--- config.mk ---
export PLATFORM = asap7
export DESIGN_NAME = rvv_inst_decoder
export DESIGN_NICKNAME = d
export VERILOG_FILES = /design/src/rtl/rvv_inst_decoder_pkg.sv /design/src/rtl/rvv_vlmax_calc.sv /design/src/rtl/rvv_inst_decoder.sv
export SDC_FILE = /design/constraint.sdc
export NUM_CORES = 1
export LEC_CHECK = 0
export BUFFER_PORTS_ARGS = -buffer_cell BUFx2_ASAP7_75t_R
export CAP_MARGIN = 30
export CELL_PAD_IN_SITES_DETAIL_PLACEMENT = 2
export CELL_PAD_IN_SITES_GLOBAL_PLACEMENT = 2
export CORE_ASPECT_RATIO = 0.7
export CORE_MARGIN = 1
export CORE_UTILIZATION = 35
export CORNER = WC
export DETAILED_ROUTE_END_ITERATION = 8
export HOLD_SLACK_MARGIN = 3.0
export PLACE_DENSITY_LB_ADDON = 0.1
export SLEW_MARGIN = 5
export SYNTH_ARGS = -nofsm -noshare
export SYNTH_HDL_FRONTEND = slang
export SYNTH_SLANG_ARGS = --single-unit
--- constraint.sdc ---
# times in ps, capacitances in fF
create_clock -name clk -period 1670 [get_ports clk]
set_clock_uncertainty 10 [all_clocks]
set_input_delay 83.5 -clock clk [delete_from_list [all_inputs] [get_ports clk]]
set_output_delay 83.5 -clock clk [all_outputs]
set_load 1 [all_outputs]
--- src/rtl/rvv_inst_decoder_pkg.sv ---
// Shared RVV front-end types: opcodes, uop class, vtype layout and the decoded uop payload.
package rvv_inst_decoder_pkg;

    localparam int unsigned XLEN    = 32;
    localparam int unsigned VLEN    = 128;
    localparam int unsigned VLENB   = VLEN / 8;
    localparam int unsigned INST_W  = 32;
    localparam int unsigned VTYPE_W = 32;

    localparam logic [6:0] OPC_LD = 7'b0000111;
    localparam logic [6:0] OPC_ST = 7'b0100111;
    localparam logic [6:0] OPC_V  = 7'b1010111;
    localparam logic [2:0] F3_CFG = 3'b111;

    localparam logic [VTYPE_W-1:0] VTYPE_VILL = 32'h8000_0000;

    typedef enum logic [1:0] {
        CLS_ALU = 2'd0,
        CLS_LD  = 2'd1,
        CLS_ST  = 2'd2,
        CLS_CFG = 2'd3
    } uop_class_e;

    typedef struct packed {
        logic        vill;
        logic [22:0] rsvd;
        logic        vma;
        logic        vta;
        logic [2:0]  vsew;
        logic [2:0]  vlmul;
    } vtype_t;

    typedef struct packed {
        uop_class_e         cls;
        logic [2:0]         alu_type;
        logic [5:0]         funct6;
        logic [4:0]         vd;
        logic [4:0]         vs1;
        logic [4:0]         vs2;
        logic               vm;
        logic [4:0]         imm;
        logic [XLEN-1:0]    rs1;
        logic [XLEN-1:0]    rd_data;
        logic [VTYPE_W-1:0] vtype;
        logic [XLEN-1:0]    vl;
        logic               illegal;
    } uop_t;

    // Unit-stride element widths supported without 64-bit elements: 8/16/32.
    function automatic logic mem_width_ok(input logic [2:0] width);
        return (width == 3'b000) || (width == 3'b101) || (width == 3'b110);
    endfunction

endpackage

--- src/rtl/rvv_vlmax_calc.sv ---
// Combinational vtype check: VLMAX for a SEW/LMUL pair and whether that vtype is legal.
module rvv_vlmax_calc
    import rvv_inst_decoder_pkg::*;
(
    input  logic [2:0]      vsew,
    input  logic [2:0]      vlmul,
    input  logic            rsvd_nz,
    output logic [XLEN-1:0] vlmax,
    output logic            legal
);

    logic [XLEN-1:0] per_reg;

    always_comb begin
        legal   = 1'b1;
        per_reg = XLEN'(VLENB) >> vsew;
        vlmax   = '0;
        if (rsvd_nz || (vsew > 3'd2)) begin
            legal = 1'b0;
        end
        case (vlmul)
            3'b000:  vlmax = per_reg;
            3'b001:  vlmax = per_reg << 1;
            3'b010:  vlmax = per_reg << 2;
            3'b011:  vlmax = per_reg << 3;
            3'b110:  vlmax = per_reg >> 2;
            3'b111:  vlmax = per_reg >> 1;
            default: legal = 1'b0;
        endcase
        // fractional LMUL below SEW/32 is not supported
        if (((vsew == 3'd1) && (vlmul == 3'b110)) || ((vsew == 3'd2) && (vlmul[2:1] == 2'b11))) begin
            legal = 1'b0;
        end
        if (!legal) begin
            vlmax = '0;
        end
    end

endmodule

--- src/rtl/rvv_inst_decoder.sv ---
// RVV front-end decoder: classifies vector instructions, executes vset*, and emits
// one vtype/vl-tagged uop per instruction through a registered valid/ready stage.
module rvv_inst_decoder
    import rvv_inst_decoder_pkg::*;
(
    input  logic               clk,
    input  logic               rst_n,
    input  logic               in_valid,
    output logic               in_ready,
    input  logic [INST_W-1:0]  in_inst,
    input  logic [XLEN-1:0]    in_rs1,
    input  logic [XLEN-1:0]    in_rs2,
    output logic               out_valid,
    input  logic               out_ready,
    output logic [1:0]         out_class,
    output logic [2:0]         out_alu_type,
    output logic [5:0]         out_funct6,
    output logic [4:0]         out_vd,
    output logic [4:0]         out_vs1,
    output logic [4:0]         out_vs2,
    output logic               out_vm,
    output logic [4:0]         out_imm,
    output logic [XLEN-1:0]    out_rs1,
    output logic [XLEN-1:0]    out_rd_data,
    output logic [VTYPE_W-1:0] out_vtype,
    output logic [XLEN-1:0]    out_vl,
    output logic               out_illegal,
    output logic [VTYPE_W-1:0] cfg_vtype,
    output logic [XLEN-1:0]    cfg_vl
);

    logic [VTYPE_W-1:0] cfg_vtype_q, cfg_vtype_d;
    logic [XLEN-1:0]    cfg_vl_q, cfg_vl_d;
    logic               out_valid_q, out_valid_d;
    uop_t               uop_q, uop_d, dec;

    logic [VTYPE_W-1:0] req_vtype;
    logic [XLEN-1:0]    avl;
    logic               x0_rule;
    logic               cfg_enc_ok;
    logic [XLEN-1:0]    vlmax;
    logic               vt_legal;
    logic               cfg_write;
    logic [VTYPE_W-1:0] vtype_new;
    logic [XLEN-1:0]    vl_new;
    logic               accept;

    // Operand selection for the three vset flavours.
    always_comb begin
        req_vtype  = '0;
        avl        = in_rs1;
        x0_rule    = 1'b0;
        cfg_enc_ok = 1'b1;
        if (!in_inst[31]) begin
            req_vtype = VTYPE_W'(in_inst[30:20]);
            x0_rule   = 1'b1;
        end else if (in_inst[30]) begin
            req_vtype = VTYPE_W'(in_inst[29:20]);
            avl       = XLEN'(in_inst[19:15]);
        end else if (in_inst[30:25] == 6'b000000) begin
            req_vtype = in_rs2;
            x0_rule   = 1'b1;
        end else begin
            cfg_enc_ok = 1'b0;
        end
    end

    rvv_vlmax_calc u_vlmax (
        .vsew    (req_vtype[5:3]),
        .vlmul   (req_vtype[2:0]),
        .rsvd_nz (|req_vtype[31:8]),
        .vlmax   (vlmax),
        .legal   (vt_legal)
    );

    // Decode; non-CFG uops carry the state in effect, CFG uops carry what they produce.
    always_comb begin
        dec          = '0;
        dec.cls      = CLS_ALU;
        dec.alu_type = in_inst[14:12];
        dec.funct6   = in_inst[31:26];
        dec.vd       = in_inst[11:7];
        dec.vs1      = in_inst[19:15];
        dec.vs2      = in_inst[24:20];
        dec.vm       = in_inst[25];
        dec.imm      = in_inst[19:15];
        dec.rs1      = in_rs1;
        dec.vtype    = cfg_vtype_q;
        dec.vl       = cfg_vl_q;
        cfg_write    = 1'b0;
        vtype_new    = cfg_vtype_q;
        vl_new       = cfg_vl_q;
        case (in_inst[6:0])
            OPC_LD, OPC_ST: begin
                dec.cls     = (in_inst[6:0] == OPC_LD) ? CLS_LD : CLS_ST;
                dec.illegal = !mem_width_ok(in_inst[14:12]) || cfg_vtype_q[31];
            end
            OPC_V: begin
                if (in_inst[14:12] != F3_CFG) begin
                    dec.illegal = cfg_vtype_q[31];
                end else begin
                    dec.cls = CLS_CFG;
                    if (!cfg_enc_ok) begin
                        dec.illegal = 1'b1;
                    end else begin
                        cfg_write = 1'b1;
                        if (!vt_legal) begin
                            vtype_new = VTYPE_VILL;
                            vl_new    = '0;
                        end else begin
                            vtype_new = req_vtype;
                            if (x0_rule && (in_inst[19:15] == 5'd0)) begin
                                vl_new = (in_inst[11:7] != 5'd0) ? vlmax : cfg_vl_q;
                            end else begin
                                vl_new = (avl < vlmax) ? avl : vlmax;
                            end
                        end
                        dec.vtype   = vtype_new;
                        dec.vl      = vl_new;
                        dec.rd_data = vl_new;
                    end
                end
            end
            default: dec.illegal = 1'b1;
        endcase
    end

    assign in_ready = !out_valid_q || out_ready;
    assign accept   = in_valid && in_ready;

    always_comb begin
        out_valid_d = accept || (out_valid_q && !out_ready);
        uop_d       = accept ? dec : uop_q;
        cfg_vtype_d = (accept && cfg_write) ? vtype_new : cfg_vtype_q;
        cfg_vl_d    = (accept && cfg_write) ? vl_new : cfg_vl_q;
    end

    always_ff @(posedge clk or negedge rst_n) begin
        if (!rst_n) begin
            out_valid_q <= 1'b0;
            uop_q       <= '0;
            cfg_vtype_q <= VTYPE_VILL;
            cfg_vl_q    <= '0;
        end else begin
            out_valid_q <= out_valid_d;
            uop_q       <= uop_d;
            cfg_vtype_q <= cfg_vtype_d;
            cfg_vl_q    <= cfg_vl_d;
        end
    end

    assign out_valid    = out_valid_q;
    assign out_class    = uop_q.cls;
    assign out_alu_type = uop_q.alu_type;
    assign out_funct6   = uop_q.funct6;
    assign out_vd       = uop_q.vd;
    assign out_vs1      = uop_q.vs1;
    assign out_vs2      = uop_q.vs2;
    assign out_vm       = uop_q.vm;
    assign out_imm      = uop_q.imm;
    assign out_rs1      = uop_q.rs1;
    assign out_rd_data  = uop_q.rd_data;
    assign out_vtype    = uop_q.vtype;
    assign out_vl       = uop_q.vl;
    assign out_illegal  = uop_q.illegal;
    assign cfg_vtype    = cfg_vtype_q;
    assign cfg_vl       = cfg_vl_q;

endmodule

--- asap7_excerpts/config.mk ---
# From asap7/config.mk (excerpt)
# A value set with ?= is a default, which the design's own settings replace.
export DONT_USE_CELLS          = *x1p*_ASAP7* *xp*_ASAP7*
export DONT_USE_CELLS          += SDF* ICG*
export IO_PLACER_H             ?= M4
export IO_PLACER_V             ?= M5
export PLACE_DENSITY ?= 0.60
export MIN_ROUTING_LAYER       ?= M2
export MIN_CLK_ROUTING_LAYER   ?= M4
export MAX_ROUTING_LAYER       ?= M7
--- asap7_excerpts/tech.lef ---
# From asap7/lef/asap7_tech_1x_201209.lef (excerpt)
LAYER M1
  TYPE ROUTING ;
  DIRECTION VERTICAL ;
  PITCH 0.036 ;
  WIDTH 0.018 ;
END M1
LAYER M2
  TYPE ROUTING ;
  DIRECTION HORIZONTAL ;
  WIDTH 0.018 ;
  PITCH 0.045 0.036 ;
END M2
LAYER M3
  TYPE ROUTING ;
  DIRECTION VERTICAL ;
  PITCH 0.036 ;
  WIDTH 0.018 ;
END M3
LAYER M4
  TYPE ROUTING ;
  DIRECTION HORIZONTAL ;
  PITCH 0.048 ;
  WIDTH 0.024 ;
END M4
LAYER M5
  TYPE ROUTING ;
  DIRECTION VERTICAL ;
  PITCH 0.048 ;
  WIDTH 0.024 ;
END M5
LAYER M6
  TYPE ROUTING ;
  DIRECTION HORIZONTAL ;
  PITCH 0.064 ;
  WIDTH 0.032 ;
END M6
LAYER M7
  TYPE ROUTING ;
  DIRECTION VERTICAL ;
  PITCH 0.064 ;
  WIDTH 0.032 ;
  TYPE ROUTING ;
  DIRECTION VERTICAL ;
END M7
# From asap7/lef/asap7sc7p5t_28_R_1x_220121a.lef (excerpt)
SITE asap7sc7p5t
  CLASS CORE ;
  SIZE 0.054 BY 0.270 ;
END asap7sc7p5t
--- asap7_excerpts/setRC.tcl ---
# From asap7/setRC.tcl (excerpt)
# Resistance in kohm and capacitance in fF, per um of wire. Final timing uses extracted values instead.
set_layer_rc -layer M2 -resistance 4.62311E-02 -capacitance 1.84542E-01
set_layer_rc -layer M3 -resistance 3.63251E-02 -capacitance 1.53955E-01
set_layer_rc -layer M4 -resistance 2.03083E-02 -capacitance 1.89434E-01
set_layer_rc -layer M5 -resistance 1.93005E-02 -capacitance 1.71593E-01
set_layer_rc -layer M6 -resistance 1.18619E-02 -capacitance 1.76146E-01
set_layer_rc -layer M7 -resistance 1.25311E-02 -capacitance 1.47030E-01
set_wire_rc -signal -resistance 3.23151E-02 -capacitance 1.73323E-01
set_wire_rc -clock -resistance 5.13971E-02 -capacitance 1.44549E-01
--- asap7_excerpts/cells.lib ---
/* Parts of the Liberty data used for synthesis and timing (excerpt, values as in the source). It
   holds, for a selection of cell families, the type with the most instances after synthesis of the
   first run. Some cells of the worst setup path after layout of the first run are included. Delay
   tables are given for some arcs of that path, cut to the rows and columns near its slews and
   loads. Where several tables fit an arc's edges, the slowest sets its delay; tables that set no
   delay on this path are left out. The other tables are samples, cut to their first index points.
   All files have the units and conditions of the first. Other cells, attributes and tables are
   omitted. */
/* asap7/lib/NLDM/asap7sc7p5t_AO_RVT_SS_nldm_211120.lib.gz */
library (asap7sc7p5t_AO_RVT_SS_nldm_211120) {
  delay_model : table_lookup;
  capacitive_load_unit (1,ff);
  leakage_power_unit : "1pW";
  time_unit : "1ps";
  voltage_unit : "1V";
  input_threshold_pct_fall : 50;
  input_threshold_pct_rise : 50;
  nom_temperature : 100;
  nom_voltage : 0.63;
  output_threshold_pct_fall : 50;
  output_threshold_pct_rise : 50;
  slew_lower_threshold_pct_fall : 10;
  slew_lower_threshold_pct_rise : 10;
  slew_upper_threshold_pct_fall : 90;
  slew_upper_threshold_pct_rise : 90;
  operating_conditions (PVT_0P63V_100C) {
    process : 1;
    temperature : 100;
    voltage : 0.63;
  }
  lu_table_template (delay_template_7x7_x1) {
    variable_1 : input_net_transition;
    variable_2 : total_output_net_capacitance;
  }
  cell (AO21x1_ASAP7_75t_R) {
    area : 0.08748;
    leakage_power () {
      value : 1595.57;
    }
    pin (Y) {
      direction : output;
      function : "(A1 * A2) + (B)";
    }
    pin (A1) {
      direction : input;
      capacitance : 0.514506;
      rise_capacitance : 0.514506;
      fall_capacitance : 0.50706;
    }
    pin (A2) {
      direction : input;
      capacitance : 0.528252;
      rise_capacitance : 0.528014;
      fall_capacitance : 0.528252;
    }
    pin (B) {
      direction : input;
      capacitance : 0.529141;
      rise_capacitance : 0.525341;
      fall_capacitance : 0.529141;
    }
  }
  cell (AO221x1_ASAP7_75t_R) {
    area : 0.1458;
    pin (Y) {
      direction : output;
      function : "(A1 * A2) + (B1 * B2) + (C)";
      timing () {
        related_pin : "C";
        timing_sense : positive_unate;
        timing_type : combinational;
        when : "(A1 * !A2 * B1 * !B2)";
        cell_fall (delay_template_7x7_x1) {
          index_1 ("20, 40, 80");
          index_2 ("0.72, 1.44");
          values ( \
            "47.9478, 53.4969", \
            "52.3965, 57.9364", \
            "60.3718, 66.1051" \
          );
        }
      }
    }
    pin (A1) {
      direction : input;
      capacitance : 0.437155;
      rise_capacitance : 0.434319;
      fall_capacitance : 0.437155;
    }
    pin (A2) {
      direction : input;
      capacitance : 0.404668;
      rise_capacitance : 0.403759;
      fall_capacitance : 0.404668;
    }
    pin (B1) {
      direction : input;
      capacitance : 0.483656;
      rise_capacitance : 0.483545;
      fall_capacitance : 0.483656;
    }
    pin (B2) {
      direction : input;
      capacitance : 0.451061;
      rise_capacitance : 0.451061;
      fall_capacitance : 0.44697;
    }
    pin (C) {
      direction : input;
      capacitance : 0.447895;
      rise_capacitance : 0.443705;
      fall_capacitance : 0.447895;
    }
  }
}
/* asap7/lib/NLDM/asap7sc7p5t_INVBUF_RVT_SS_nldm_220122.lib.gz */
library (asap7sc7p5t_INVBUF_RVT_SS_nldm_211120) {
  lu_table_template (delay_template_7x7_x1) {
    variable_1 : input_net_transition;
    variable_2 : total_output_net_capacitance;
  }
  power_lut_template (power_template_7x7_x1) {
    variable_1 : input_transition_time;
    variable_2 : total_output_net_capacitance;
  }
  cell (BUFx2_ASAP7_75t_R) {
    area : 0.0729;
    leakage_power () {
      value : 1885.9;
    }
    pin (Y) {
      direction : output;
      function : "A";
      timing () {
        related_pin : "A";
        timing_sense : positive_unate;
        timing_type : combinational;
        cell_fall (delay_template_7x7_x1) {
          index_1 ("5, 10, 20, 40, 80, 160");
          index_2 ("2.88, 5.76, 11.52, 23.04, 46.08");
          values ( \
            "32.3373, 40.2369, 54.6986, 82.7959, 138.678", \
            "33.9744, 41.8852, 56.3616, 84.4575, 140.361", \
            "37.607, 45.5072, 60.0092, 88.1342, 144.035", \
            "44.6455, 52.5143, 66.8659, 94.9252, 150.788", \
            "56.051, 64.2226, 78.8034, 106.827, 162.144", \
            "71.0918, 79.6918, 94.6481, 122.853, 178.479" \
          );
        }
      }
      internal_power () {
        related_pin : "A";
        rise_power (power_template_7x7_x1) {
          index_1 ("5, 10");
          index_2 ("1.44, 2.88");
          values ( \
            "0.136934, 0.143171", \
            "0.135041, 0.141069" \
          );
        }
      }
    }
    pin (A) {
      direction : input;
      capacitance : 0.5065;
      rise_capacitance : 0.5065;
      fall_capacitance : 0.506375;
    }
  }
  cell (INVx1_ASAP7_75t_R) {
    area : 0.04374;
    leakage_power () {
      value : 707.158;
    }
    pin (Y) {
      direction : output;
      function : "!A";
      timing () {
        related_pin : "A";
        timing_sense : negative_unate;
        timing_type : combinational;
        cell_rise (delay_template_7x7_x1) {
          index_1 ("40, 80, 160");
          index_2 ("5.76, 11.52, 23.04");
          values ( \
            "55.3468, 92.0173, 165.379", \
            "70.5385, 107.323, 180.453", \
            "96.2208, 137.845, 211.234" \
          );
        }
      }
    }
    pin (A) {
      direction : input;
      capacitance : 0.578766;
      rise_capacitance : 0.578766;
      fall_capacitance : 0.578112;
    }
  }
}
/* asap7/lib/NLDM/asap7sc7p5t_OA_RVT_SS_nldm_211120.lib.gz */
library (asap7sc7p5t_OA_RVT_SS_nldm_211120) {
  lu_table_template (delay_template_7x7_x1) {
    variable_1 : input_net_transition;
    variable_2 : total_output_net_capacitance;
  }
  cell (OA21x2_ASAP7_75t_R) {
    area : 0.10206;
    pin (Y) {
      direction : output;
      function : "(A1 * B) + (A2 * B)";
      timing () {
        related_pin : "B";
        timing_sense : positive_unate;
        timing_type : combinational;
        when : "(A1 * !A2)";
        cell_fall (delay_template_7x7_x1) {
          index_1 ("80, 160, 320");
          index_2 ("1.44, 2.88, 5.76");
          values ( \
            "47.5286, 52.336, 60.3197", \
            "60.8769, 66.2162, 74.7021", \
            "77.9815, 84.0129, 93.2655" \
          );
        }
      }
    }
    pin (A1) {
      direction : input;
      capacitance : 0.513005;
      rise_capacitance : 0.508331;
      fall_capacitance : 0.513005;
    }
    pin (A2) {
      direction : input;
      capacitance : 0.542924;
      rise_capacitance : 0.542924;
      fall_capacitance : 0.542145;
    }
    pin (B) {
      direction : input;
      capacitance : 0.531608;
      rise_capacitance : 0.531608;
      fall_capacitance : 0.525547;
    }
  }
}
/* asap7/lib/NLDM/asap7sc7p5t_SEQ_RVT_SS_nldm_220123.lib */
library (asap7sc7p5t_SEQ_RVT_SS_nldm_220123) {
  power_lut_template (passive_power_template_7x1) {
    variable_1 : input_transition_time;
  }
  cell (DFFASRHQNx1_ASAP7_75t_R) {
    area : 0.37908;
    leakage_power () {
      value : 4004.39;
    }
    pin (QN) {
      direction : output;
      function : "IQN";
    }
    pin (CLK) {
      direction : input;
      capacitance : 0.433982;
      rise_capacitance : 0.433982;
      fall_capacitance : 0.433396;
      internal_power () {
        when : "(!D * !RESETN * !SETN * !QN)";
        rise_power (passive_power_template_7x1) {
          index_1 ("5, 10, 20");
          values ( \
            "0.212268, 0.210696, 0.208206" \
          );
        }
      }
    }
    pin (D) {
      direction : input;
      capacitance : 0.527811;
      rise_capacitance : 0.527811;
      fall_capacitance : 0.521693;
    }
    pin (RESETN) {
      direction : input;
      capacitance : 0.704025;
      rise_capacitance : 0.704025;
      fall_capacitance : 0.701066;
    }
    pin (SETN) {
      direction : input;
      capacitance : 1.02641;
      rise_capacitance : 1.02641;
      fall_capacitance : 1.0259;
    }
    ff (IQN,IQNN) {
      clear : "!SETN";
      clocked_on : "CLK";
      next_state : "!D";
      preset : "!RESETN";
    }
  }
}
/* asap7/lib/NLDM/asap7sc7p5t_SIMPLE_RVT_SS_nldm_211120.lib.gz */
library (asap7sc7p5t_SIMPLE_RVT_SS_nldm_211120) {
  lu_table_template (delay_template_7x7_x1) {
    variable_1 : input_net_transition;
    variable_2 : total_output_net_capacitance;
  }
  cell (AND3x1_ASAP7_75t_R) {
    area : 0.08748;
    leakage_power () {
      value : 1507.8;
    }
    pin (Y) {
      direction : output;
      function : "(A * B * C)";
    }
    pin (A) {
      direction : input;
      capacitance : 0.548668;
      rise_capacitance : 0.547046;
      fall_capacitance : 0.548668;
    }
    pin (B) {
      direction : input;
      capacitance : 0.511133;
      rise_capacitance : 0.511133;
      fall_capacitance : 0.501984;
    }
    pin (C) {
      direction : input;
      capacitance : 0.510343;
      rise_capacitance : 0.510343;
      fall_capacitance : 0.499426;
    }
  }
  cell (NOR2x1_ASAP7_75t_R) {
    area : 0.08748;
    pin (Y) {
      direction : output;
      function : "(!A * !B)";
      timing () {
        related_pin : "A";
        timing_sense : negative_unate;
        timing_type : combinational;
        cell_fall (delay_template_7x7_x1) {
          index_1 ("80, 160");
          index_2 ("0.72, 1.44, 2.88, 5.76");
          values ( \
            "32.5823, 38.8807, 49.1963, 65.5221", \
            "45.3184, 54.0087, 68.5181, 90.6727" \
          );
        }
      }
    }
    pin (A) {
      direction : input;
      capacitance : 0.940205;
      rise_capacitance : 0.913092;
      fall_capacitance : 0.940205;
    }
    pin (B) {
      direction : input;
      capacitance : 0.955654;
      rise_capacitance : 0.955654;
      fall_capacitance : 0.953931;
    }
  }
  cell (OR5x1_ASAP7_75t_R) {
    area : 0.11664;
    pin (Y) {
      direction : output;
      function : "(A) + (B) + (C) + (D) + (E)";
      timing () {
        related_pin : "B";
        timing_sense : positive_unate;
        timing_type : combinational;
        cell_fall (delay_template_7x7_x1) {
          index_1 ("40, 80");
          index_2 ("0.72, 1.44, 2.88");
          values ( \
            "69.7528, 76.8357, 87.997", \
            "77.7018, 84.7961, 96.0187" \
          );
        }
      }
    }
    pin (A) {
      direction : input;
      capacitance : 0.483058;
      rise_capacitance : 0.483058;
      fall_capacitance : 0.480976;
    }
    pin (B) {
      direction : input;
      capacitance : 0.434739;
      rise_capacitance : 0.428503;
      fall_capacitance : 0.434739;
    }
    pin (C) {
      direction : input;
      capacitance : 0.433194;
      rise_capacitance : 0.425076;
      fall_capacitance : 0.433194;
    }
    pin (D) {
      direction : input;
      capacitance : 0.434474;
      rise_capacitance : 0.424912;
      fall_capacitance : 0.434474;
    }
    pin (E) {
      direction : input;
      capacitance : 0.47167;
      rise_capacitance : 0.461119;
      fall_capacitance : 0.47167;
    }
  }
}
Use of the excerpt's cells after synthesis of the first run
- instances and area (cell type ; count ; area (um2)):
    INVx1 ; 186 ; 8.136
    DFFASRHQNx1 ; 174 ; 65.960
    BUFx2 ; 127 ; 9.258
    AO21x1 ; 90 ; 7.873
    AND3x1 ; 75 ; 6.561
    NOR2x1 ; 33 ; 2.887
    OA21x2 ; 20 ; 2.041
    OR5x1 ; 11 ; 1.283
    AO221x1 ; 5 ; 0.729
    other types (31) ; 233 ; 27.381
    all cells ; 954 ; 132.109

Slew, load and delay along the final worst setup path of the first run
With extracted wires. A load is pins plus wire; the timer also models wire resistance, so a delay can differ from the table's value at that load.
- path type: input port to flip-flop
- arrival at the input port: 83.5 ps
- arcs (cell type ; pins ; edges ; input wire delay (ps) ; input transition (ps) ; load capacitance (fF) ; arc delay (ps) ; output arrival (ps)):
    BUFx2 ; A to Y ; fall to fall ; 0.1 ; 0.3 ; 9.77 ; 46.8 ; 130.4
    INVx1 ; A to Y ; fall to rise ; 1.0 ; 60.4 ; 9.43 ; 85.9 ; 217.3
    NOR3x1 ; A to Y ; rise to fall ; 1.6 ; 147.5 ; 16.49 ; 141.9 ; 360.9
    AO22x1 ; B1 to Y ; fall to fall ; 3.5 ; 195.1 ; 4.78 ; 102.0 ; 466.4
    OR5x1 ; B to Y ; fall to fall ; 0.5 ; 62.9 ; 1.89 ; 84.9 ; 551.7
    NAND3x1 ; B to Y ; fall to rise ; 0.1 ; 39.7 ; 6.81 ; 69.2 ; 621.0
    NOR2x1 ; A to Y ; rise to fall ; 0.7 ; 127.6 ; 1.52 ; 48.5 ; 670.3
    BUFx2 ; A to Y ; fall to fall ; 0.1 ; 48.2 ; 31.97 ; 112.5 ; 782.9
    OA21x2 ; B to Y ; fall to fall ; 6.3 ; 183.9 ; 0.56 ; 60.1 ; 849.3
    OA211x2 ; C to Y ; fall to fall ; 0.0 ; 16.8 ; 2.02 ; 61.6 ; 911.0
    AO221x1 ; C to Y ; fall to fall ; 0.2 ; 27.4 ; 0.59 ; 48.6 ; 959.8
- arrival time: 959.9 ps
- required time: 1752.7 ps
- setup slack: 792.9 ps

==> results.ini, run 1 <==
[clock_tree]
cts_setup_buffers = 0
clk_pin_slew_worst_paths_ps = 22
cts_resized = 0
htreeDepth = 4
cts_root_buf = BUFx8
numCtsBuffers = 17
cts_sinks = 174
clkLatencyLatePin_ps = 116
clockBufferDepth = 2
cts_hold_buf = 8
cts_tree = built

[timing]
rsz0062_at_grt = false
final_hold_viol_count = 0
worst_pin_slew_ps = 260
fin_tns_setup_ps = 0
relSlewSlack_pct = 18.7
fin_crit_sh_pct = 52.5
setup_violations = 0
fin_crit_ps = 877
fmax_ghz = 1.14
slew_viol_final = 0

[drt]
drt_iter0_drc = 246
via_count = 10500
drc = 0
wl_um = 3850
ant_nets = 0
firstDrtPassIters = 4
viasPerCell = 7.09
post_drt_wl_per_cell_um = 2.59

[logic_synthesis]
syn_inst = 954
synthDistinctLibCells = 40
ys_seq_area_share_pct = 49.9
ys.flop_type = DFFASRHQNx1
syn_avg_cell_area_um2 = 0.138
yosysWarnings = 1
ys_seq_elements = 174
synth_area_um2 = 132
async_flop_share_pct = 100

[final_layout]
drive_above_1_share_pct = 31.6
area_growth_pct = 25.4
n_fill_cell = 2415
final_common_cell = BUFx2
diodes = 0
final_cell_mix = 314 x BUFx2, 186 x INVx1, 174 x DFFASRHQNx1, 174 x TIEHIx1, 90 x AO21x1
fin_nets = 1455

[floorplan]
fp.coreArea_um2 = 369
initial_core_util_pct = 35.8
fp.dieW_um = 25.2
dieArea_um2 = 460
rows = 59
die_h_um = 18.3
io_pins = 327

[pwr]
pwr_density_cell_mw_per_mm2 = 1430
power.leakage_nw = 1660
ir_drop_mv = 0.613
fin_total_pwr_mw = 0.236

[grt]
gr-total-overflow = 0
grt_pass1_vias = 10100
grt_max_degree = 78
grt_use_total_pct = 9.90
grt_pass1_wl_um = 5770

[critical_path]
rr_worst_depth = 8
required_ps = 1753
setup.worst_path.class = in -> reg
timing.rr.end = out_vl[3]
cp-endpoint = out_vl[3]
ff2ff_setup_slack_ps = 868
crit_path_start = in_inst[31]
cp_data_arrival_time_ps = 960
cp-end-kind = flop
cp-start-kind = input pin
path_max_fanout = 46
r2r_start = out_valid

[placed_design]
numPortBuffers = 302
dp_hpwl_um = 2860
place_congestion = 0.552

[outcome]
status = finished, final reports clean

[flow_run]
cap_violations = 0

[worst_hold_path]
min_path_type = in -> reg

==> metrics by stage <==
stage / util (%) / hold slack (ps) / cell area [µm²] / setup WS [ps] / std cells
finish: 44.9 / 7.20 / 166 / 793 / 1486
global route: 44.9 / 3.29 / 166 / 769 / 1486
CTS: 44.9 / 3.08 / 166 / 815 / 1486
detailed placement: 42.6 / 73.4 / 157 / 698 / 1446
global placement: 42.6 / 72.9 / 157 / 726 / 1446
floorplan: - / 30.7 / 141 / 893 / 1150
==> critical path, stage by stage <==
cell	delay, ps
BUFx2	47
INVx1	86
NOR3x1	142
AO22x1	102
OR5x1	85
NAND3x1	69
NOR2x1	49
BUFx2	113
OA21x2	60
OA211x2	62
AO221x1	49
==> power by group <==
part	leakage, nW	switching, mW	internal (mW)
logic	1100	0.0240	0.0185
clock network	150	0.0460	0.0618
registers	413	0.00318	0.0810
==> layout make-up <==
type                            count  area (µm²)  area share (%)
Inverter                          186        8.14            4.91
Clock inverter                     13        2.25            1.36
Multi-Input combinational cell    459        48.0            29.0
Timing Repair Buffer              319        23.4            14.2
Sequential cell                   174        66.0            39.8
Clock buffer                       19        5.72            3.45
Tie cell                          198        8.66            5.23
Tap cell                          118        3.44            2.08
==> flip-flops by register name, indices dropped and copies added, names as in the netlist <==
signal,count
out_imm,5
out_rd_data,32
out_alu_type,3
cfg_vl,32
out_vl,32
cfg_vtype,8
out_vm,1
out_vs2,5
out_vtype,9
out_valid,1
out_class,2
out_vd,5
out_illegal,1
out_rs1,32
out_funct6,6
==> cell families after synthesis <==
family / count (synthesis) / share of synthesized area (%)
buf+inv: 319 / 13.7
compound gates: 252 / 21.9
simple gates: 204 / 14.1
flops: 174 / 49.9
fa+ha+maj: 2 / 0.199
other cells: 2 / 0.0662
xor+xnor: 1 / 0.132
==> worst min-delay path by stage <==
| stage | endpoint | startpoint | depth (start not counted) |
|---|---|---|---|
| finish | out_vd[0] | in_inst[7] | 3 |
| global route | out_vd[1] | in_inst[8] | 3 |
| CTS | out_vd[0] | in_inst[7] | 3 |
| detailed placement | out_rd_data[31] | out_rd_data[31] | 1 |
| global placement | out_rd_data[6] | out_rd_data[6] | 1 |
| floorplan | cfg_vtype[31] | rst_n | 0 |
==> synthesized netlist by cell type (9+ instances only) <==
| master | n | area (µm²) |
|---|---|---|
| AND2x2 | 12 | 1.05 |
| AND3x1 | 75 | 6.56 |
| AO21x1 | 90 | 7.87 |
| AO22x1 | 10 | 1.31 |
| AO32x1 | 31 | 3.62 |
| AOI21x1 | 15 | 1.75 |
| BUFx2 | 127 | 9.26 |
| DFFASRHQNx1 | 174 | 66.0 |
| INVx1 | 186 | 8.14 |
| NAND2x1 | 22 | 1.92 |
| NOR2x1 | 33 | 2.89 |
| OA211x2 | 16 | 1.87 |
| OA21x2 | 20 | 2.04 |
| OAI21x1 | 17 | 1.98 |
| OAI22x1 | 25 | 3.65 |
| OR2x2 | 15 | 1.31 |
| OR3x1 | 18 | 1.57 |
| OR4x1 | 9 | 0.919 |
| OR5x1 | 11 | 1.28 |
==> routing by layer <==
metal / vias to the layer above / global-route usage (%) / wire length [µm]
M1: 3718 / - / -
M2: 5977 / 22.3 / 1530
M3: 619 / 19.7 / 1860
M4: 229 / 3.32 / 283
M5: 0 / 3.24 / 177
M6: 0 / 0 / 0
M7: - / 0 / 0
Power figures use the tool's default switching activity.
==> run 2, diff against run 1 <==
ABC_AREA = 1   (was unset)
CORE_UTILIZATION = 33   (was 35)
clock period = 885 ps   (was 1670 ps; I/O delays follow)
==> run 2 against run 1 <==
  * Sequential cell count is the same
  * Sequential power grew 61%
  * First-iteration DRC count fell by 2.4%
  * Critical endpoint is now cfg_vl[5]
  * Largest power group unchanged
  * Highest routed layer unchanged
==> results.ini, run 2 <==
[critical_path]
required_ps = 947
crit_top_cell = NOR2x2
cp_data_arrival_time_ps = 757
cp_slowest_cell = AOI21x1
cp-start-kind = input pin
cp-end-kind = flop
cp_top_family = simple AND/OR/NAND/NOR gates
ff2ff_setup_slack_ps = 229
cp_num_buf_inv = 3
setup.worst_path.class = in -> reg
path_max_fanout = 9
crit_chain = BUFx2 -> BUFx2 -> NOR2x2 -> NOR2x2 -> INVx1 -> OAI21x1 -> NOR2x2 -> NAND2x2 -> NOR2x2 -> NOR2x2 -> OAI21x1 -> XOR2x2 -> NAND2x2 -> OAI21x1 -> AOI21x1 -> AND2x2 -> OAI21x1 -> NAND2x1
slowest_delay_ps = 66

[floorplan]
io_pins = 327
fp.coreArea_um2 = 415
die_h_um = 19.1
rows = 63
fp.dieW_um = 26.4
initial_core_util_pct = 33.2
dieArea_um2 = 505

[flow_run]
cap_violations = 0

[drt]
drc = 0
firstDrtPassIters = 4
ant_nets = 0
wl_m2_um = 1650
m3WireLength_um = 1950
routed.top_layer = M5
wl_m4_um = 292
wl_um = 4110
drt_iter0_drc = 240
post_drt_wl_per_cell_um = 2.29
via_count = 11300
viasPerCell = 6.31

[placed_design]
dp_slack_ps = 105
dpl_cell_area_um2 = 166
numPortBuffers = 302
place_congestion = 0.553
dp_hpwl_um = 2920

[timing]
relSlewSlack_pct = 25.2
setup_violations = 0
slew_viol_final = 0
fin_crit_sh_pct = 78.5
fmax_ghz = 1.44
final_hold_viol_count = 0
fin_tns_setup_ps = 0
worst_pin_slew_ps = 239
fin_crit_ps = 695
rsz0062_at_grt = false
worst_slack_ps = 190

[logic_synthesis]
async_flop_share_pct = 100
yosysWarnings = 1
synth_common_cells = 236 x INVx1, 174 x DFFASRHQNx1, 139 x NOR2x1
synth_area_um2 = 138
ys_seq_elements = 174
synth_top_area_share_pct = 47.8
synth.most_common_cell = INVx1
ys_seq_area_share_pct = 47.8
synthDistinctLibCells = 33
yosys-top-cells-area = DFFASRHQNx1 48%, NOR2x1 8.8%, INVx1 7.5%
post-synth-top-area-cell = DFFASRHQNx1
syn_inst = 1050
ys.flop_type = DFFASRHQNx1
syn_avg_cell_area_um2 = 0.131

[clock_tree]
clkLatencyLatePin_ps = 117
htreeDepth = 4
clockBufferDepth = 2
cts_root_buf = BUFx8
clk_pin_slew_worst_paths_ps = 21
cts_sinks = 174
numCtsBuffers = 17
cts_tree = built
cts_setup_buffers = 0

[final_layout]
final_common_cell = BUFx2
fin_nets = 1756
area_growth_pct = 35.0
fin_area_um2 = 186
fin_util_pct = 44.8
drive_above_1_share_pct = 35.1
diodes = 0
final_cell_mix = 479 x BUFx2, 235 x INVx1, 174 x DFFASRHQNx1, 174 x TIEHIx1, 139 x NOR2x1

[grt]
grt_max_degree = 72
grt_use_total_pct = 9.73
grt_pass1_wl_um = 6130
gr-total-overflow = 0
grt_pass1_vias = 11100

[pwr]
power_frac_seq_pct = 32.7
power.leakage_nw = 1990
ir_drop_mv = 1.57
clkPwrFrac_pct = 46.5
power_frac_comb_pct = 20.8
power.internal_mw = 0.278
p_sw_mw = 0.137
pwr_density_cell_mw_per_mm2 = 2240
swShare_pct = 33.0

[worst_hold_path]
min_path_type = in -> async

[outcome]
status = finished, final reports clean

run 2: cell count changes after synthesis, sizes merged, moves of 39 or more:
cell / previous run / this run
AND3: 76 / 18
AO22: 10 / 54
INV: 186 / 238
NAND2: 22 / 64
BUF: 133 / 94
NOR2: 33 / 147
run 2: final timing paths:
path,startpoint,to,depth (start not counted)
min in group clk,in_inst[24],out_vs2[4],4
setup reg to reg,out_valid,out_rs1[15],7
hold reg to reg,cfg_vl[0],cfg_vl[0],1
setup / recovery,in_inst[30],cfg_vl[5],18
hold / removal,rst_n,cfg_vl[26],4
max in group asynchronous,rst_n,cfg_vtype[31],4
run 2: routing by layer:
layer,track usage (%),vias to the layer above
M7,0,-
M6,0,0
M5,2.88,0
M4,3.36,259
M3,19.2,587
M2,22.3,6258
M1,-,4226
run 2: kinds of logic after synthesis:
group / count (synthesis) / share of synthesized area, %
buf+inv: 332 / 12.6
simple gates: 298 / 20.0
compound gates: 239 / 19.0
flops: 174 / 47.8
xor+xnor: 4 / 0.476
other cells: 2 / 0.0634
fa+ha+maj: 1 / 0.0951
run 2: worst min-delay path: cells and delay by family:
kind | cells | cell delay [ps]
buf+inv | 4 | 131
run 2: power by group through the flow:
stage	clock network [mW]	logic [mW]	registers [mW]
after detailed placement	0	0.0730	0.138
after global routing	0.203	0.0925	0.137
after CTS	0.197	0.0857	0.136
final	0.194	0.0869	0.136
after global placement	0	0.0725	0.138
after floorplan	0	0.0475	0.137
run 2: cell type report:
type | instances | area [µm²]
Clock buffer | 18 | 5.38
Clock inverter | 14 | 1.79
Fill cell | 2888 | 229
Inverter | 238 | 10.5
Multi-Input combinational cell | 542 | 54.5
Sequential cell | 174 | 66.0
Tap cell | 126 | 3.67
Tie cell | 198 | 8.66
Timing Repair Buffer | 485 | 35.7
run 2: repair_timing:
action | 4_1_cts | 5_1_grt
endpoints found under the hold margin | 132 | 12
endpoints found under the setup margin | 0 | 0
hold buffers | 160 | 12
run 2: metrics by stage:
step                power (mW)  cells  hold WS, ps
floorplan                0.185   1246        -8.59
global placement         0.211   1591         64.4
detailed placement       0.211   1591         64.3
CTS                      0.418   1783         3.17
global route             0.432   1795         3.45
finish                   0.417   1795         2.10
==> run 3, diff against run 2 <==
ABC_AREA = 0   (was 1)
clock period = 670 ps   (was 885 ps; I/O delays follow)
==> run 3 against run 2 <==
  * Clock power up 40%
  * Combinational power up 39%
  * Clock-buffer cell count up 8
  * Critical path depth down 5
  * Final area down 4.4%
  * Sequential power up 54%
==> results.ini, run 3 (same netlist as run 1, synthesis figures left out) <==
[timing]
slew_viol_final = 0
relSlewSlack_pct = 27.0
final_hold_viol_count = 0
fin_tns_setup_ps = 0
fin_crit_sh_pct = 96.0
fmax_ghz = 1.56
worst_slack_ps = 27.0
finalHoldWorstSlack_ps = 11.6
setup_violations = 0
rsz0062_at_grt = false
worst_pin_slew_ps = 234
fin_crit_ps = 643

[drt]
wl_m4_um = 339
m3WireLength_um = 1990
drt_iter0_drc = 226
firstDrtPassIters = 4
viasPerCell = 6.80
drc = 0
wl_um = 4200
wl_m2_um = 1620
via_count = 11300
ant_nets = 0
post_drt_wl_per_cell_um = 2.53

[placed_design]
place_congestion = 0.562
dp_hpwl_um = 2940
dp_slack_ps = -52.7
numPortBuffers = 302

[final_layout]
fin_nets = 1623
area_growth_pct = 34.7
final_cell_mix = 473 x BUFx2, 186 x INVx1, 174 x DFFASRHQNx1, 174 x TIEHIx1, 90 x AO21x1
drive_above_1_share_pct = 39.1
regArea_um2 = 66.0
final_common_cell = BUFx2
n_fill_cell = 2685
fin_util_pct = 45.3
multi_input_area_um2 = 48.0
diodes = 0

[grt]
grt_pass1_wl_um = 6220
gr-total-overflow = 0
grt_use_total_pct = 10.3
grt_max_degree = 108
grt_pass1_vias = 10900

[worst_hold_path]
min_path_type = in -> reg
min_from = in_rs1[26]
worstHoldPathCells = 5
worstHoldEndpoint = out_rs1[26]

[outcome]
status = finished, final reports clean

[clock_tree]
cts_root_buf = BUFx8
cts_tree = built
clk_pin_slew_worst_paths_ps = 19
clockBufferDepth = 2
cts_sinks = 174
cts_hold_buf = 120
clkLatencyLatePin_ps = 117
htreeDepth = 4
numCtsBuffers = 17
cts_setup_buffers = 0

[floorplan]
dieArea_um2 = 486
die_h_um = 18.7
fp.dieW_um = 25.9
io_pins = 327
fp.coreArea_um2 = 393
rows = 61
initial_core_util_pct = 33.6

[critical_path]
cp_top_family = simple AND/OR/NAND/NOR gates
required_ps = 754
r2r_start = out_valid
timing.rr.end = out_vtype[6]
path_max_fanout = 7
setup.worst_path.class = in -> reg
crit_chain = BUFx2 -> BUFx2 -> OR5x1 -> OR4x1 -> AO221x1 -> OR5x1 -> NAND3x1 -> NOR2x1 -> XNOR2x1 -> AO21x1 -> OA21x2 -> OR3x1 -> AO32x1
ff2ff_setup_slack_ps = 154
rr_worst_depth = 8
slowest_delay_ps = 95
cp_slowest_cell = OR5x1
cp_num_buf_inv = 2
cp-end-kind = flop
cp_data_arrival_time_ps = 727
cp-start-kind = input pin

[pwr]
pwr_density_cell_mw_per_mm2 = 3390
ir_drop_mv = 1.52
power.leakage_nw = 1870

[flow_run]
cap_violations = 0

run 3: through the flow:
stage	cells	cell area, µm²	power (mW)
floorplan	1150	141	0.279
global placement	1505	162	0.324
detailed placement	1505	162	0.325
CTS	1657	178	0.607
global route	1658	178	0.623
finish	1658	178	0.603
run 3: power by group:
| group | internal (mW) | switching (mW) |
|---|---|---|
| registers | 0.202 | 0.00798 |
| logic | 0.0557 | 0.0644 |
| clock network | 0.170 | 0.102 |
| total | 0.427 | 0.174 |
run 3: worst register-to-register path: cells and delay by family, from the launching register on:
family / cells / stage delay [ps]
simple gates: 5 / 229
flops: 1 / 86
compound gates: 1 / 60
buf+inv: 2 / 97
run 3: worst max path at each step:
| stage | endpoint | from | slack [ps] | cells after the start |
|---|---|---|---|---|
| 3_5_place_dp | out_vl[5] | in_inst[29] | -53 | 12 |
| 5_1_grt | cfg_vl[7] | in_inst[28] | 14 | 14 |
| 2_1_floorplan | cfg_vl[4] | in_inst[30] | -45 | 14 |
| 4_1_cts | out_vl[5] | in_inst[29] | 34 | 13 |
| 3_3_place_gp | out_rd_data[4] | in_inst[29] | -39 | 12 |
| 6_report | cfg_vl[4] | in_inst[29] | 27 | 13 |
run 3: routing by layer:
| layer | vias up | GRT usage (%) | part of all wire, % |
|---|---|---|---|
| M7 | - | 0 | 0 |
| M6 | 0 | 0 | 0 |
| M5 | 0 | 3.56 | 5.8 |
| M4 | 240 | 3.79 | 8.1 |
| M3 | 663 | 20.5 | 47 |
| M2 | 6310 | 22.8 | 39 |
| M1 | 4055 | - | - |
run 3: area by class of cell:
| cell class | instances | area share (%) |
|---|---|---|
| Inverter | 186 | 4.57 |
| Tap cell | 122 | 2.00 |
| Timing Repair Buffer | 487 | 20.4 |
| Clock inverter | 6 | 0.303 |
| Clock buffer | 26 | 3.80 |
| Sequential cell | 174 | 37.1 |
| Multi-Input combinational cell | 459 | 27.0 |
| Tie cell | 198 | 4.87 |
